`src/rtl/tick_period_meter.sv`:
```
// ---------------------------------------------------------------------------
// tick_period_meter
//
// Purpose:
//   Measures the spacing between tick events from a prescaler. The result is
//   reported as a prescaler value: a tick every N+1 enabled cycles reads as N.
//   When MATCH_N consecutive intervals agree, the meter locks and publishes
//   the recovered prescaler value. A period change while locked raises err.
//   A gap that is too long to measure raises err and the meter restarts its
//   search.
//
// Parameters:
//   MATCH_N     number of consecutive equal intervals needed to lock (1..7)
//
// Ports:
//   clk         single clock, rising edge
//   reset       asynchronous active-low reset
//   en          count enable; when low all state and outputs hold
//   tick        tick stream; tick & en marks one event
//   meas        most recent measured interval (prescaler value)
//   meas_valid  1-cycle pulse when meas is updated
//   psc_out     recovered prescaler value, updated only when lock is acquired
//   lock        high while the tick period is stable
//   err         1-cycle pulse on overflow or on a period change while locked
// ---------------------------------------------------------------------------
module tick_period_meter #(
    parameter int MATCH_N = 2
) (
    input  logic       clk,
    input  logic       reset,
    input  logic       en,
    input  logic       tick,
    output logic [4:0] meas,
    output logic       meas_valid,
    output logic [4:0] psc_out,
    output logic       lock,
    output logic       err
);

    typedef enum logic [1:0] {
        HUNT    = 2'd0,
        ACQ     = 2'd1,
        CONFIRM = 2'd2,
        LOCKED  = 2'd3
    } state_t;

    localparam logic [2:0] MATCH_W = 3'(MATCH_N);

    state_t     state_q, state_d;
    logic [5:0] g_q, g_d;
    logic [4:0] cand_q, cand_d;
    logic [2:0] mc_q, mc_d;
    logic [4:0] meas_q, meas_d;
    logic       meas_valid_q, meas_valid_d;
    logic [4:0] psc_q, psc_d;
    logic       lock_q, lock_d;
    logic       err_q, err_d;

    logic       event_s;
    logic [4:0] g_low_s;
    logic [2:0] mc_inc_s;

    assign event_s  = en & tick;
    // Outside HUNT the counter never exceeds 31, so the low five bits are the
    // whole interval whenever it is measured.
    assign g_low_s  = g_q[4:0];
    assign mc_inc_s = mc_q + 3'd1;

    // Next-state logic for the measurement FSM, counters and output registers.
    always_comb begin
        state_d      = state_q;
        g_d          = g_q;
        cand_d       = cand_q;
        mc_d         = mc_q;
        meas_d       = meas_q;
        psc_d        = psc_q;
        lock_d       = lock_q;
        meas_valid_d = 1'b0;
        err_d        = 1'b0;

        if (event_s) begin
            g_d = 6'd0;
            case (state_q)
                HUNT: begin
                    // First edge only opens an interval; nothing to report yet.
                    state_d = ACQ;
                end
                ACQ: begin
                    meas_d       = g_low_s;
                    meas_valid_d = 1'b1;
                    cand_d       = g_low_s;
                    mc_d         = 3'd1;
                    if (MATCH_W == 3'd1) begin
                        lock_d  = 1'b1;
                        psc_d   = g_low_s;
                        state_d = LOCKED;
                    end else begin
                        state_d = CONFIRM;
                    end
                end
                CONFIRM: begin
                    meas_d       = g_low_s;
                    meas_valid_d = 1'b1;
                    if (g_low_s == cand_q) begin
                        mc_d = mc_inc_s;
                        if (mc_inc_s >= MATCH_W) begin
                            lock_d  = 1'b1;
                            psc_d   = cand_q;
                            state_d = LOCKED;
                        end else begin
                            state_d = CONFIRM;
                        end
                    end else begin
                        cand_d  = g_low_s;
                        mc_d    = 3'd1;
                        state_d = CONFIRM;
                    end
                end
                LOCKED: begin
                    meas_d       = g_low_s;
                    meas_valid_d = 1'b1;
                    if (g_low_s != cand_q) begin
                        // Period changed: drop lock but keep the last psc_out.
                        err_d   = 1'b1;
                        lock_d  = 1'b0;
                        cand_d  = g_low_s;
                        mc_d    = 3'd1;
                        state_d = CONFIRM;
                    end else begin
                        state_d = LOCKED;
                    end
                end
                default: begin
                    state_d = HUNT;
                    lock_d  = 1'b0;
                end
            endcase
        end else if (en) begin
            if (state_q == HUNT) begin
                // No measurement in progress: saturate instead of overflowing.
                if (g_q < 6'd32) begin
                    g_d = g_q + 6'd1;
                end else begin
                    g_d = g_q;
                end
            end else if (g_q >= 6'd31) begin
                // Interval too long to represent in five bits.
                err_d   = 1'b1;
                lock_d  = 1'b0;
                g_d     = 6'd0;
                state_d = HUNT;
            end else begin
                g_d = g_q + 6'd1;
            end
        end else begin
            state_d = state_q;
        end
    end

    // State and output registers with asynchronous active-low reset.
    always_ff @(posedge clk or negedge reset) begin
        if (!reset) begin
            state_q      <= HUNT;
            g_q          <= 6'd0;
            cand_q       <= 5'd0;
            mc_q         <= 3'd0;
            meas_q       <= 5'd0;
            meas_valid_q <= 1'b0;
            psc_q        <= 5'd0;
            lock_q       <= 1'b0;
            err_q        <= 1'b0;
        end else begin
            state_q      <= state_d;
            g_q          <= g_d;
            cand_q       <= cand_d;
            mc_q         <= mc_d;
            meas_q       <= meas_d;
            meas_valid_q <= meas_valid_d;
            psc_q        <= psc_d;
            lock_q       <= lock_d;
            err_q        <= err_d;
        end
    end

    assign meas       = meas_q;
    assign meas_valid = meas_valid_q;
    assign psc_out    = psc_q;
    assign lock       = lock_q;
    assign err        = err_q;

endmodule
```
`config.mk`:
```
export PLATFORM = ihp-sg13g2
export DESIGN_NAME = tick_period_meter
export DESIGN_NICKNAME = d
export VERILOG_FILES = /design/src/rtl/tick_period_meter.sv
export SDC_FILE = /design/constraint.sdc
export NUM_CORES = 1
export LEC_CHECK = 0
export BUFFER_PORTS_ARGS = -buffer_cell sg13g2_buf_2
export CAP_MARGIN = 0
export CORE_MARGIN = 25
export CORE_UTILIZATION = 25
export CTS_CLUSTER_SIZE = 5
export DETAILED_ROUTE_END_ITERATION = 6
export GPL_ROUTABILITY_DRIVEN = 0
export HOLD_SLACK_MARGIN = 0.03
export PLACE_DENSITY = 0.51
export SKIP_LAST_GASP = 1
export SLEW_MARGIN = 15
export SYNTH_ARGS = -nofsm -noshare
export SYNTH_HDL_FRONTEND = slang
export SYNTH_SLANG_ARGS = --single-unit
```
`constraint.sdc`:
```
create_clock -name clk -period 1.65 [get_ports clk]
set_input_delay 0.0825 -clock clk [delete_from_list [all_inputs] [get_ports clk]]
set_output_delay 0.0825 -clock clk [all_outputs]
set_load 0.05 [all_outputs]
```
* Word level (Yosys, flattened, before mapping) *
Index checks and enable logic that the tools add are counted.

operators by class
  $add $sub $neg = 2
  magnitude comparators = 3
  equal/unequal tests = 13
  mux-type cells = 35
  bitwise gates (word level) = 1
  reductions and logical operators = 12

operator list
  cell                 number
  $mux 6               5
  $mux 1               17
  $pmux 5 s3           1
  $mux 2               5
  $mux 5               2
  $ne 3x3->1 const B   3
  $pmux 3 s3           1
  $pmux 2 s4           1
  $reduce_and 4->1     2
  $reduce_and 7->1     1
  $add 6x1->6 const B  1
  $ge 6x5->1 const B   1
  $lt 6x6->1 const B   1
  $mux 3               2
  $ne 2x2->1 const B   3
  $reduce_and 3->1     2
  $eq 5x5->1           1
  $ne 5x5->1           1
  $eq 2x2->1 const B   2
  $reduce_and 2->1     2
  $reduce_bool 2->1    2
  $add 3x1->3 const B  1
  $ge 3x2->1 const B   1
  $ne 3x1->1 const B   1
  other kinds (7)      7

storage, ports and cells
  register bits after elaboration = 29
  word-level logic and storage cells = 75

* Depth between registers and ports, before layout *
Gate-level depths: netlist of the first run.

  word-level depth = 6
  depth in mapped cells = 7
  depth with buffers taken out = 5

* Worst setup path before layout of the first run *
Ideal clock, no wire load.

  path kind = flip-flop to flip-flop
  start point = register g_q[0]
  end point = register psc_q[0], in the netlist psc_out[0]
  library setup time = 0.121 ns
  arrival time = 0.974 ns
  required time = 1.529 ns
  slack = 0.555 ns
  cell stages (with the launch flop) = 8
  buffers on the path = 2
  period minus slack after synthesis = 1.095 ns
  cells stage by stage = dfrbpq_1 -> buf_8 -> xnor2_1 -> nand3_1 -> nor2_1 -> nand4_1 -> buf_4 -> mux2_1

on the way
  longest elaborated chain between the ends = 2

ends and longest elaborated chain
  item                               line  source
  from (decl)                        50    logic [5:0] g_q, g_d;
  from (signal assigned)             174   g_q <= g_d;
  $eq 5x5->1                         104   if (g_low_s == cand_q) begin
  $reduce_and 4->1 (no source line)  n/a
  to (signal assigned)               179   psc_q <= psc_d;
  to (decl)                          55    logic [4:0] psc_q, psc_d;

Every way passes these cells.
A chain may end at the register's enable or synchronous reset.

* Worst setup path after layout of the first run *
  start point = register g_q[2]
  end point = register psc_q[3], in the netlist psc_out[3]

The elaborated chain is that of the path after synthesis.

==> results.md, run 1 <==
* GRT Total Usage at 2.88%
* Pwr dens at ~800 mW/mm²
* Max-fanout violation count at 0
* CP required at approximately 1.8 ns
* Distinct cell type count after synthesis at 27
* Pleak at 448 nW
* Htree depth at 3
* Relative slew slack at about nine tenths
* Slowest cell delay on critical path at between 0.2 and 0.3 ns
* Via Count at approximately 1000
* Mapped cell area at roughly 0.0025 mm²
* Routed Antenna Nets at 0
* Seq cells post-synth at 29
* Most frequent cells in the layout: dfrbpq_1, nor2_1, buf_2
* Final setup viols at 0
* Ant. Diodes at 0
* Worst Setup Slack, final at about 0.31 ns
* Startpoint Class: flip-flop
* CTS tree: done
* Placed instance area at approximately 0.0027 mm²
* Worst-margin pin slew at 0.263 ns
* Hold buffer count at CTS at 0
* Area delta synth->final at 11.2%
* Total Die Area at roughly 0.023 mm²
* Num CTS Buffers at 9
* Top cell type's share of synthesized area at between 50 and 60%
* DP HPWL at 3170 µm
* Max frequency at about 750 MHz
* First-pass GRT wire length at slightly below 7000 µm
* Clock latency on the worst-skew pair at roughly 0.22 ns
* Biggest area consumer among synthesized cells: dfrbpq_1
* WP data arrival at ~1.4 ns
* CP bufs+invs at 1
* TAP cells at 0
* Synth warn at 1
* # IOs at 17
* Initial antenna violation count at 0
* RSZ-0062 raised after global routing: no
* Die width at between 150 and 200 µm
* Post-route DRC at 0
* CTS resizes at 0
* Root buffer cell: buf_4
* Largest net degree at the start of global routing at 9
* Grt ovf at 0
* Hold Path Class: input port to flip-flop
* Initial Utilization at between 20% and 30%
* Drt pass-1 iters at 4
* Cell Chain, Critical Path: xnor2_1 -> nand3_1 -> nor2_1 -> nand4_1 -> buf_1 -> mux2_1
* Pins over their slew limit at 0
* CP Class: flip-flop to flip-flop
* Chip height at 150 µm
* Final wirelength at around 4200 µm
* Fin crit period at roughly 1.3 ns
* Fin. Hold Viols at 0
* Design area at between 0.002 and 0.003 mm²
* Setup TNS at 0 ns
* Final Cycle Share at between 80% and 90%
* Core Region at a little under 0.01 mm²
* Peak supply drop at approximately 0.0046 V
* Number of max-cap violations at 0
* Setup repair bufs after CTS at 0
* DR vias/cell at ~6.1
* Number of global-route vias before repair at 1032
* Share of layout cells above drive strength 1 at between 10% and 20%
* Clock Skews at between 0.003 and 0.004 ns
* Critical path depth at 6
* IO Port Bufs at 16
* Post-synthesis net count at around 130
* Clk sinks at 29
* Pwr Total at 2.24 mW
* Routed len/inst at approximately 26 µm
* CP endpoint kind: flip-flop
* Post-Syn Instances at between 100 and 150
* CP max stage cell: dfrbpq_1
* Worst-path maximum fanout at 8
* Status: completed
* Hold Path Stages at 2
* Commonest non-fill, non-tap cell in the layout: dfrbpq_1
* R2R depth at 6
* Delay-heaviest family, CP: simple AND/OR/NAND/NOR gates
* 1st-iter DRT viols at 90
* Maximum clock path buffer count at 2
* Pre-CTS setup slack at 0.380 ns
* Syn_area_per_cell at 19.7 µm²
* Rows at 26
* Seq/Total Area, Yosys at about 56%
* Clk slew on worst S/H paths at about 0.040 ns
* Synth area leaders: dfrbpq_1, mux2_1, nor2_1, xnor2_1, a21oi_1
* Final net count at between 150 and 200
-- routing by layer --
layer | global-route usage (%) | vias up | wire length, µm
Metal2 | 8.05 | 438 | 2470
Metal3 | 3.95 | 12 | 1690
Metal1 | - | 532 | -
Metal4 | 0 | 0 | 50
Metal5 | 0 | - | 0
-- cells in the mapped netlist (all sizes together) --
library cell  count
o21ai             6
nor2             16
xor2              2
and2              1
dfrbpq           29
a22oi             4
or3               1
a21oi             8
nand2b            1
nand2             9
xnor2             7
or2               1
and3              1
nor4              1
nor2b             1
buf               4
mux2             15
nand4             3
inv               7
nor3              4
nand3             4
a21o              2
a221oi            1
-- registers in the layout (all words and copies together) (netlist names) --
signal / count
meas: 5
lock: 1
psc_out: 5
state_q: 2
g_q: 6
cand_q: 5
meas_valid: 1
err: 1
mc_q: 3
-- power by group --
group | switching (mW) | internal (mW)
Sequential | 0.109 | 1.20
Combinational | 0.350 | 0.211
Clock | 0.170 | 0.204
Total | 0.629 | 1.61
-- metrics by stage --
step | util [%] | hold WS (ns) | cells
2_1_floorplan | - | 0.161 | 128
3_3_place_gp | 27.1 | 0.277 | 148
3_5_place_dp | 27.1 | 0.282 | 148
4_1_cts | 28.6 | 0.0478 | 160
5_1_grt | 28.6 | 0.0441 | 160
6_report | 28.6 | 0.0509 | 160
-- cells by family after synthesis --
group / synth area share [%]
buffers and inverters: 4.24
xor gates and xnor gates: 5.18
DFF: 56.3
muxes: 10.9
AOI/OAI and AO/OA: 8.34
and+or+nand+nor: 15.0
-- final cells by class --
cell class              count  area [µm²]
fillers                   664        7010
flip-flops and latches     29        1420
multi-input cells          88         994
repair buffers             24         203
clock buffers               9         131
inverters                   7        38.1
clock inverters             3        16.3
-- path summary, 6_finish.rpt --
kind	from	end	slack [ns]
min in group asynchronous	reset	meas[0]	0.08
hold / removal	tick	g_q[0]	0.05
setup / recovery	g_q[2]	psc_out[3]	0.31
hold reg to reg	lock	lock	0.30
max in group asynchronous	reset	psc_out[3]	1.10
setup reg to reg	g_q[2]	psc_out[3]	0.31
No activity file was read; power rests on OpenSTA's default activity.
==> run 2, diff against run 1 <==
--- a/config.mk
+++ b/config.mk
@@ -5,6 +5,7 @@
 export SDC_FILE = /design/constraint.sdc
 export NUM_CORES = 1
 export LEC_CHECK = 0
+export ABC_AREA = 1
 export BUFFER_PORTS_ARGS = -buffer_cell sg13g2_buf_2
 export CAP_MARGIN = 0
 export CORE_MARGIN = 25
@@ -13,7 +14,7 @@
 export DETAILED_ROUTE_END_ITERATION = 6
 export GPL_ROUTABILITY_DRIVEN = 0
 export HOLD_SLACK_MARGIN = 0.03
-export PLACE_DENSITY = 0.51
+export PLACE_DENSITY = 0.53
 export SKIP_LAST_GASP = 1
 export SLEW_MARGIN = 15
 export SYNTH_ARGS = -nofsm -noshare
==> constraint.sdc (replaced) <==
create_clock -name clk -period 1.1 [get_ports clk]
set_input_delay 0.055 -clock clk [delete_from_list [all_inputs] [get_ports clk]]
set_output_delay 0.055 -clock clk [all_outputs]
set_load 0.05 [all_outputs]
==> run 2 against run 1 <==
Effect of this change:
- worst hold slack improved by 0.014 ns
- register-to-register slack worse by 0.25 ns
- sequential cell count did not move
- sequential share of layout area decreased by 3.2 points
- clock-buffer cell count did not move
- cell area rose by 7.7%
- core utilization rose by 4.1 points
- via count increased by 8.4%
- area after synthesis fell by 3.4%
- critical path depth rose by 3
- non-clock buffer count grew 21
- largest cell class unchanged
- highest routed layer unchanged
==> results.md, run 2 <==
* Distinct cell type count after synthesis at 22
* Commonest non-fill, non-tap cell in the layout: nand2_1
* Mapped cell area at approximately 0.0024 mm²
* 1st-iter DRT viols at 56
* DP HPWL at 3260 µm
* RSZ-0062 raised after global routing: yes
* Cell Chain, Critical Path: xnor2_1 -> nand2_1 -> nor2b_2 -> buf_1 -> nand3_1 -> nand2_2 -> nor2_2 -> buf_8 -> o21ai_1
* Hold Path Stages at 4
* Top cell type's share of synthesized area at between 50% and 60%
* GRT Total Usage at ~2.9%
* CTS tree: done
* # IOs at 17
* Most frequent cells in the layout: nand2_1, dfrbpq_1, buf_1
* Final net count at between 200 and 250
* XOR/XNOR Fraction of Synth Area at 4.77%
* Root buffer cell: buf_4
* Initial Utilization at 26.3%
* CP Class: flip-flop to flip-flop
* First-pass GRT wire length at 6750 µm
* Share of layout cells above drive strength 1 at between 20 and 30%
* Source of the worst register-to-register timing path: g_q[2]
* Initial antenna violation count at 0
* Pins over their slew limit at 0
* Most common library cells after synthesis: nand2_1, dfrbpq_1, inv_1, o21ai_1, nor2_1
* Most flops, register: g_q
* Area delta synth->final at 23.9%
* Final Cycle Share at between 90% and 100%
* GR Layer Usage Metal3 at between 4 and 5%
* Flop-to-flop setup slack at roughly 0.061 ns
* Setup TNS at 0 ns
* Drt pass-1 iters at 3
* Number of global-route vias before repair at ~1100
* Startpoint Class: flip-flop
* DR vias/cell at 5.29
* Clk sinks at 29
* Metal4 global-route usage at 0%
* Max-fanout violation count at 0
* Peak supply drop at a little over 0.007 V
* Simple-gate portion of the synthesized area at a little under a quarter
* Clock Skews at 0.00339 ns
* Ys flop type: dfrbpq_1
* Pwr dens at between 1000 and 1500 mW/mm²
* CP required at roughly 1.2 ns
* WHS Endpoint: err
* Seq cells post-synth at 29
* R2R depth at 9
* Slowest cell delay on critical path at approximately 0.2 ns
* Final wirelength at roughly 4300 µm
* Largest register FFs at 6
* Via Count at ~1100
* Post-route DRC at 0
* Htree depth at 3
* Post-synthesis compound-gate area fraction at about 9.1%
* Mux cell area share after synthesis at less than 1%
* WP data arrival at about 1.1 ns
* Hold wc startpoint: tick
* Pleak at between 300 and 400 nW
* Max frequency at roughly 960 MHz
* Routed Antenna Nets at 0
* Fin. Hold Viols at 0
* Total Die Area at 0.0221 mm²
* Core Region at ~0.0093 mm²
* Biggest area consumer among synthesized cells: dfrbpq_1
* Die width at about 150 µm
* Clock latency on the worst-skew pair at ~0.22 ns
* Rows at 25
* Grt ovf at 0
* IO Port Bufs at 16
* Largest family of logic cells by synthesized area: simple AND/OR/NAND/NOR gates
* TAP cells at 0
* Maximum clock path buffer count at 2
* Worst-path maximum fanout at 8
* Grt peak-use layer: Metal2
* Final core utilization at about 33%
* Fin crit period at around 1.0 ns
* Hold slack at ~0.065 ns
* Worst-margin pin slew at ~0.24 ns
* Num CTS Buffers at 9
* Syn_area_per_cell at between 15 and 20 µm²
* Relative slew slack at 90.4%
* CP endpoint kind: flip-flop
* Most frequent cell after synthesis: nand2_1
* Worst r2r dst: cand_q[2]
* Largest net degree at the start of global routing at 9
* CP max stage cell: dfrbpq_2
* Post-synthesis net count at 150
* Number of max-cap violations at 0
* Ant. Diodes at 0
* Final setup viols at 0
* Post-Syn Instances at ~150
* Synth area leaders: dfrbpq_1, nand2_1, o21ai_1, nor2_1, inv_1
* Seq/Total Area, Yosys at ~58%
* Status: completed
* Routed len/inst at ~21 µm
* Chip height at roughly 150 µm
* Clk slew on worst S/H paths at around 0.04 ns
* Hold Path Class: input port to flip-flop
* Metal2 usage at about 7.3%
* Synth warn at 1
[run 2: cell types whose count changed in the layout (fill, tap and decap cells not counted), sizes merged, moves of 2 or more]
| cell | delta |
|---|---|
| nor2b | +3 |
| mux2 | -14 |
| xnor2 | -2 |
| nand2 | +24 |
| nand4 | -2 |
| inv | +9 |
| buf | +21 |
| o21ai | +9 |
| a22oi | -4 |
[run 2: kinds of logic after synthesis]
kind of cell           Yosys count
multiplexers                     1
buffers and inverters           18
XOR/XNOR                         8
AND/OR/NAND/NOR                 66
AO/OA/AOI/OAI                   24
flip-flops                      29
[run 2: through the flow]
| stage | std cells | instance area (µm²) | setup WS (ns) | total power [mW] |
|---|---|---|---|---|
| final | 201 | 3020 | 0.0612 | 4.03 |
| after global routing | 201 | 3020 | -0.0473 | 4.29 |
| after CTS | 191 | 2880 | 0.00989 | 3.96 |
| after detailed placement | 179 | 2730 | -0.0404 | 3.38 |
| after global placement | 179 | 2730 | -0.0189 | 3.38 |
| after floorplan | 146 | 2440 | 0.104 | 2.97 |
[run 2: routing by layer]
layer	wire length [µm]	vias up
Metal5	0	-
Metal4	28	0
Metal1	-	600
Metal3	1900	9
Metal2	2340	455
[run 2: worst max-delay path: cells and delay by family (launching register included)]
family	cells	cell delay, ns
flip-flops	1	0.20
buffers and inverters	2	0.18
XOR/XNOR	1	0.09
AO/OA/AOI/OAI	1	0.07
AND/OR/NAND/NOR	5	0.38
[run 2: what timing repair did]
item,4_1_cts,5_1_grt
gates resized for setup,3,17
hold buffers,0,0
endpoints found under the setup margin,7,20
pin swaps,1,11
setup buffers,0,10
[run 2: report_power, final]
| part | switching (mW) | internal [mW] |
|---|---|---|
| sequential | 0.162 | 1.98 |
| clock | 0.249 | 0.306 |
| combinational | 0.791 | 0.546 |
[run 2: final cells by class]
class | instances | area (µm²)
multi-input combinational | 99 | 927
inverter | 16 | 92.5
clock buffer | 9 | 131
sequential | 29 | 1430
timing repair buffer | 45 | 419
fill | 636 | 6230
clock inverter | 3 | 16.3
[run 2: worst max-delay path by stage]
stage / start / end / slack [ns] / depth (start not counted)
final: g_q[2] / cand_q[2] / 0.06 / 9
after global routing: g_q[2] / psc_out[0] / -0.05 / 8
after CTS: g_q[0] / psc_out[0] / 0.01 / 7
after detailed placement: g_q[3] / g_q[1] / -0.04 / 9
after global placement: g_q[3] / g_q[1] / -0.02 / 9
after floorplan: g_q[2] / psc_out[1] / 0.10 / 9
==> run 3, diff against run 2 <==
--- a/config.mk
+++ b/config.mk
@@ -6,15 +6,18 @@
 export NUM_CORES = 1
 export LEC_CHECK = 0
 export ABC_AREA = 1
+export ABC_CLOCK_PERIOD_IN_PS = 1100
 export BUFFER_PORTS_ARGS = -buffer_cell sg13g2_buf_2
 export CAP_MARGIN = 0
+export CELL_PAD_IN_SITES_DETAIL_PLACEMENT = 1
+export CELL_PAD_IN_SITES_GLOBAL_PLACEMENT = 1
 export CORE_MARGIN = 25
 export CORE_UTILIZATION = 25
 export CTS_CLUSTER_SIZE = 5
 export DETAILED_ROUTE_END_ITERATION = 6
 export GPL_ROUTABILITY_DRIVEN = 0
 export HOLD_SLACK_MARGIN = 0.03
-export PLACE_DENSITY = 0.53
+export PLACE_DENSITY = 0.6
 export SKIP_LAST_GASP = 1
 export SLEW_MARGIN = 15
 export SYNTH_ARGS = -nofsm -noshare
==> run 3 against run 2 <==
Effect of this change:
- clock-buffer cell count unchanged
- highest routed layer unchanged
- sequential cell count unchanged
- core utilization down 0.55 points
- total power down 2.2%
- critical endpoint is now lock
- clock skew up 0.00079 ns
- register-to-register slack better by 0.02 ns
==> results.md, run 3 (synthesis results as in run 2) <==
* Wl on Metal2 at between 2000 and 2500 µm
* DR vias/cell at approximately 5.4
* Grt ovf at 0
* Pwr dens at approximately 1300 mW/mm²
* Pleak at ~390 nW
* Clock latency on the worst-skew pair at 0.22 ns
* Largest register FFs at 6
* Share of layout cells above drive strength 1 at 25.0%
* IO Port Bufs at 16
* Hold Path Class: input port to flip-flop
* Most frequent cells in the layout: nand2_1, dfrbpq_1, buf_1
* Chip height at ~150 µm
* Routed Metal4 length at roughly 10 µm
* Num CTS Buffers at 9
* Core Region at a little over 0.009 mm²
* Source of the worst register-to-register timing path: g_q[3]
* Final setup viols at 0
* Number of global-route vias before repair at approximately 1200
* Worst r2r dst: lock
* Final net count at 203
* Pre-CTS setup slack at -0.00823 ns
* Worst-margin pin slew at approximately 0.22 ns
* Critical path origin: g_q[3]
* Initial Utilization at 26.3%
* Critical Path End: lock
* Peak supply drop at 0.00622 V
* WP data arrival at approximately 1.1 ns
* DP HPWL at approximately 3300 µm
* Die width at roughly 150 µm
* Startpoint Class: flip-flop
* Root buffer cell: buf_4
* Metal3 WL at between 2000 and 2500 µm
* TAP cells at 0
* Setup TNS at 0 ns
* CP required at 1.20 ns
* CP Class: flip-flop to flip-flop
* 1st-iter DRT viols at between 40 and 50
* Most flops, register: g_q
* Total Die Area at around 0.022 mm²
* RSZ-0062 raised after global routing: yes
* CTS tree: done
* Maximum clock path buffer count at 2
* Worst Setup Slack, final at about 0.077 ns
* Max-fanout violation count at 0
* Routed Antenna Nets at 0
* Final wirelength at approximately 4300 µm
* Relative slew slack at between 90% and 100%
* Rows at 25
* Worst-path maximum fanout at 4
* R2R depth at 9
* Pins over their slew limit at 0
* Clk sinks at 29
* Commonest non-fill, non-tap cell in the layout: nand2_1
* Ant. Diodes at 0
* # IOs at 17
* Routed len/inst at roughly 21 µm
* Fin. Hold Viols at 0
* Initial antenna violation count at 0
* GRT Total Usage at 2.97%
* First-pass GRT wire length at roughly 7000 µm
* Clk slew on worst S/H paths at around 0.040 ns
* Htree depth at 3
* Via Count at 1087
* Fin crit period at ~1.0 ns
* Number of max-cap violations at 0
* Flop-to-flop setup slack at ~0.077 ns
* Max frequency at between 900 and 1000 MHz
* Hold buffer count at CTS at 0
* Post-route DRC at 0
* Status: completed
* Area delta synth->final at 21.8%
* Final Cycle Share at 93.0%
* Drt pass-1 iters at 4
* Largest net degree at the start of global routing at 9
* Clock Skews at ~0.0042 ns
* CP endpoint kind: flip-flop
-- run 3: changes by cell type in the layout (fill, tap and decap cells not counted), sizes merged --
cell  previous run  this run
buf             54        53
-- run 3: cell type report --
class                           count  area [µm²]
Multi-Input combinational cell     99         924
Sequential cell                    29        1430
Inverter                           16        90.7
Timing Repair Buffer               44         377
Clock inverter                      3        16.3
Clock buffer                        9         131
Fill cell                         693        6290
-- run 3: what timing repair did --
| item | in CTS | in global routing |
|---|---|---|
| gates resized for setup | 1 | 13 |
| pin swaps | 0 | 7 |
| setup endpoints to repair | 5 | 17 |
| cloned | 0 | 0 |
| setup buffers | 2 | 4 |
-- run 3: worst min path at each step --
stage	depth (start not counted)	startpoint	endpoint	slack [ns]
global route	3	en	g_q[5]	0.06
detailed placement	2	psc_out[0]	psc_out[0]	0.28
finish	3	en	g_q[5]	0.07
global placement	2	psc_out[0]	psc_out[0]	0.28
CTS	3	en	g_q[5]	0.06
floorplan	0	reset	cand_q[0]	0.15
-- run 3: layer usage --
layer	GRT usage (%)	share of wire, %
Metal5	0	0
Metal4	0	0.23
Metal3	5.84	52
Metal2	6.02	48
-- run 3: metrics by stage --
step / area [µm²] / hold slack (ns) / cells / util [%] / power [mW]
finish: 2970 / 0.0734 / 200 / 32.1 / 3.95
global route: 2970 / 0.0590 / 200 / 32.1 / 4.21
CTS: 2910 / 0.0576 / 197 / 31.5 / 3.95
detailed placement: 2750 / 0.281 / 183 / 29.7 / 3.37
global placement: 2750 / 0.278 / 183 / 29.7 / 3.36
floorplan: 2440 / 0.152 / 146 / - / 2.97
-- run 3: where the power goes --
group / internal [mW] / switching [mW] / total [mW]
Clock: 0.306 / 0.254 / 0.560
Combinational: 0.486 / 0.764 / 1.25
Sequential: 1.97 / 0.162 / 2.14
Total: 2.77 / 1.18 / 3.95
-- run 3: critical path: stages, from the launching register on --
cell      delay [ns]
dfrbpq_2        0.20
buf_1           0.08
inv_2           0.04
nor3_2          0.12
a21oi_2         0.08
nand2_1         0.06
nand2_2         0.06
nor2_2          0.11
nand3_1         0.10
nand2_1         0.05
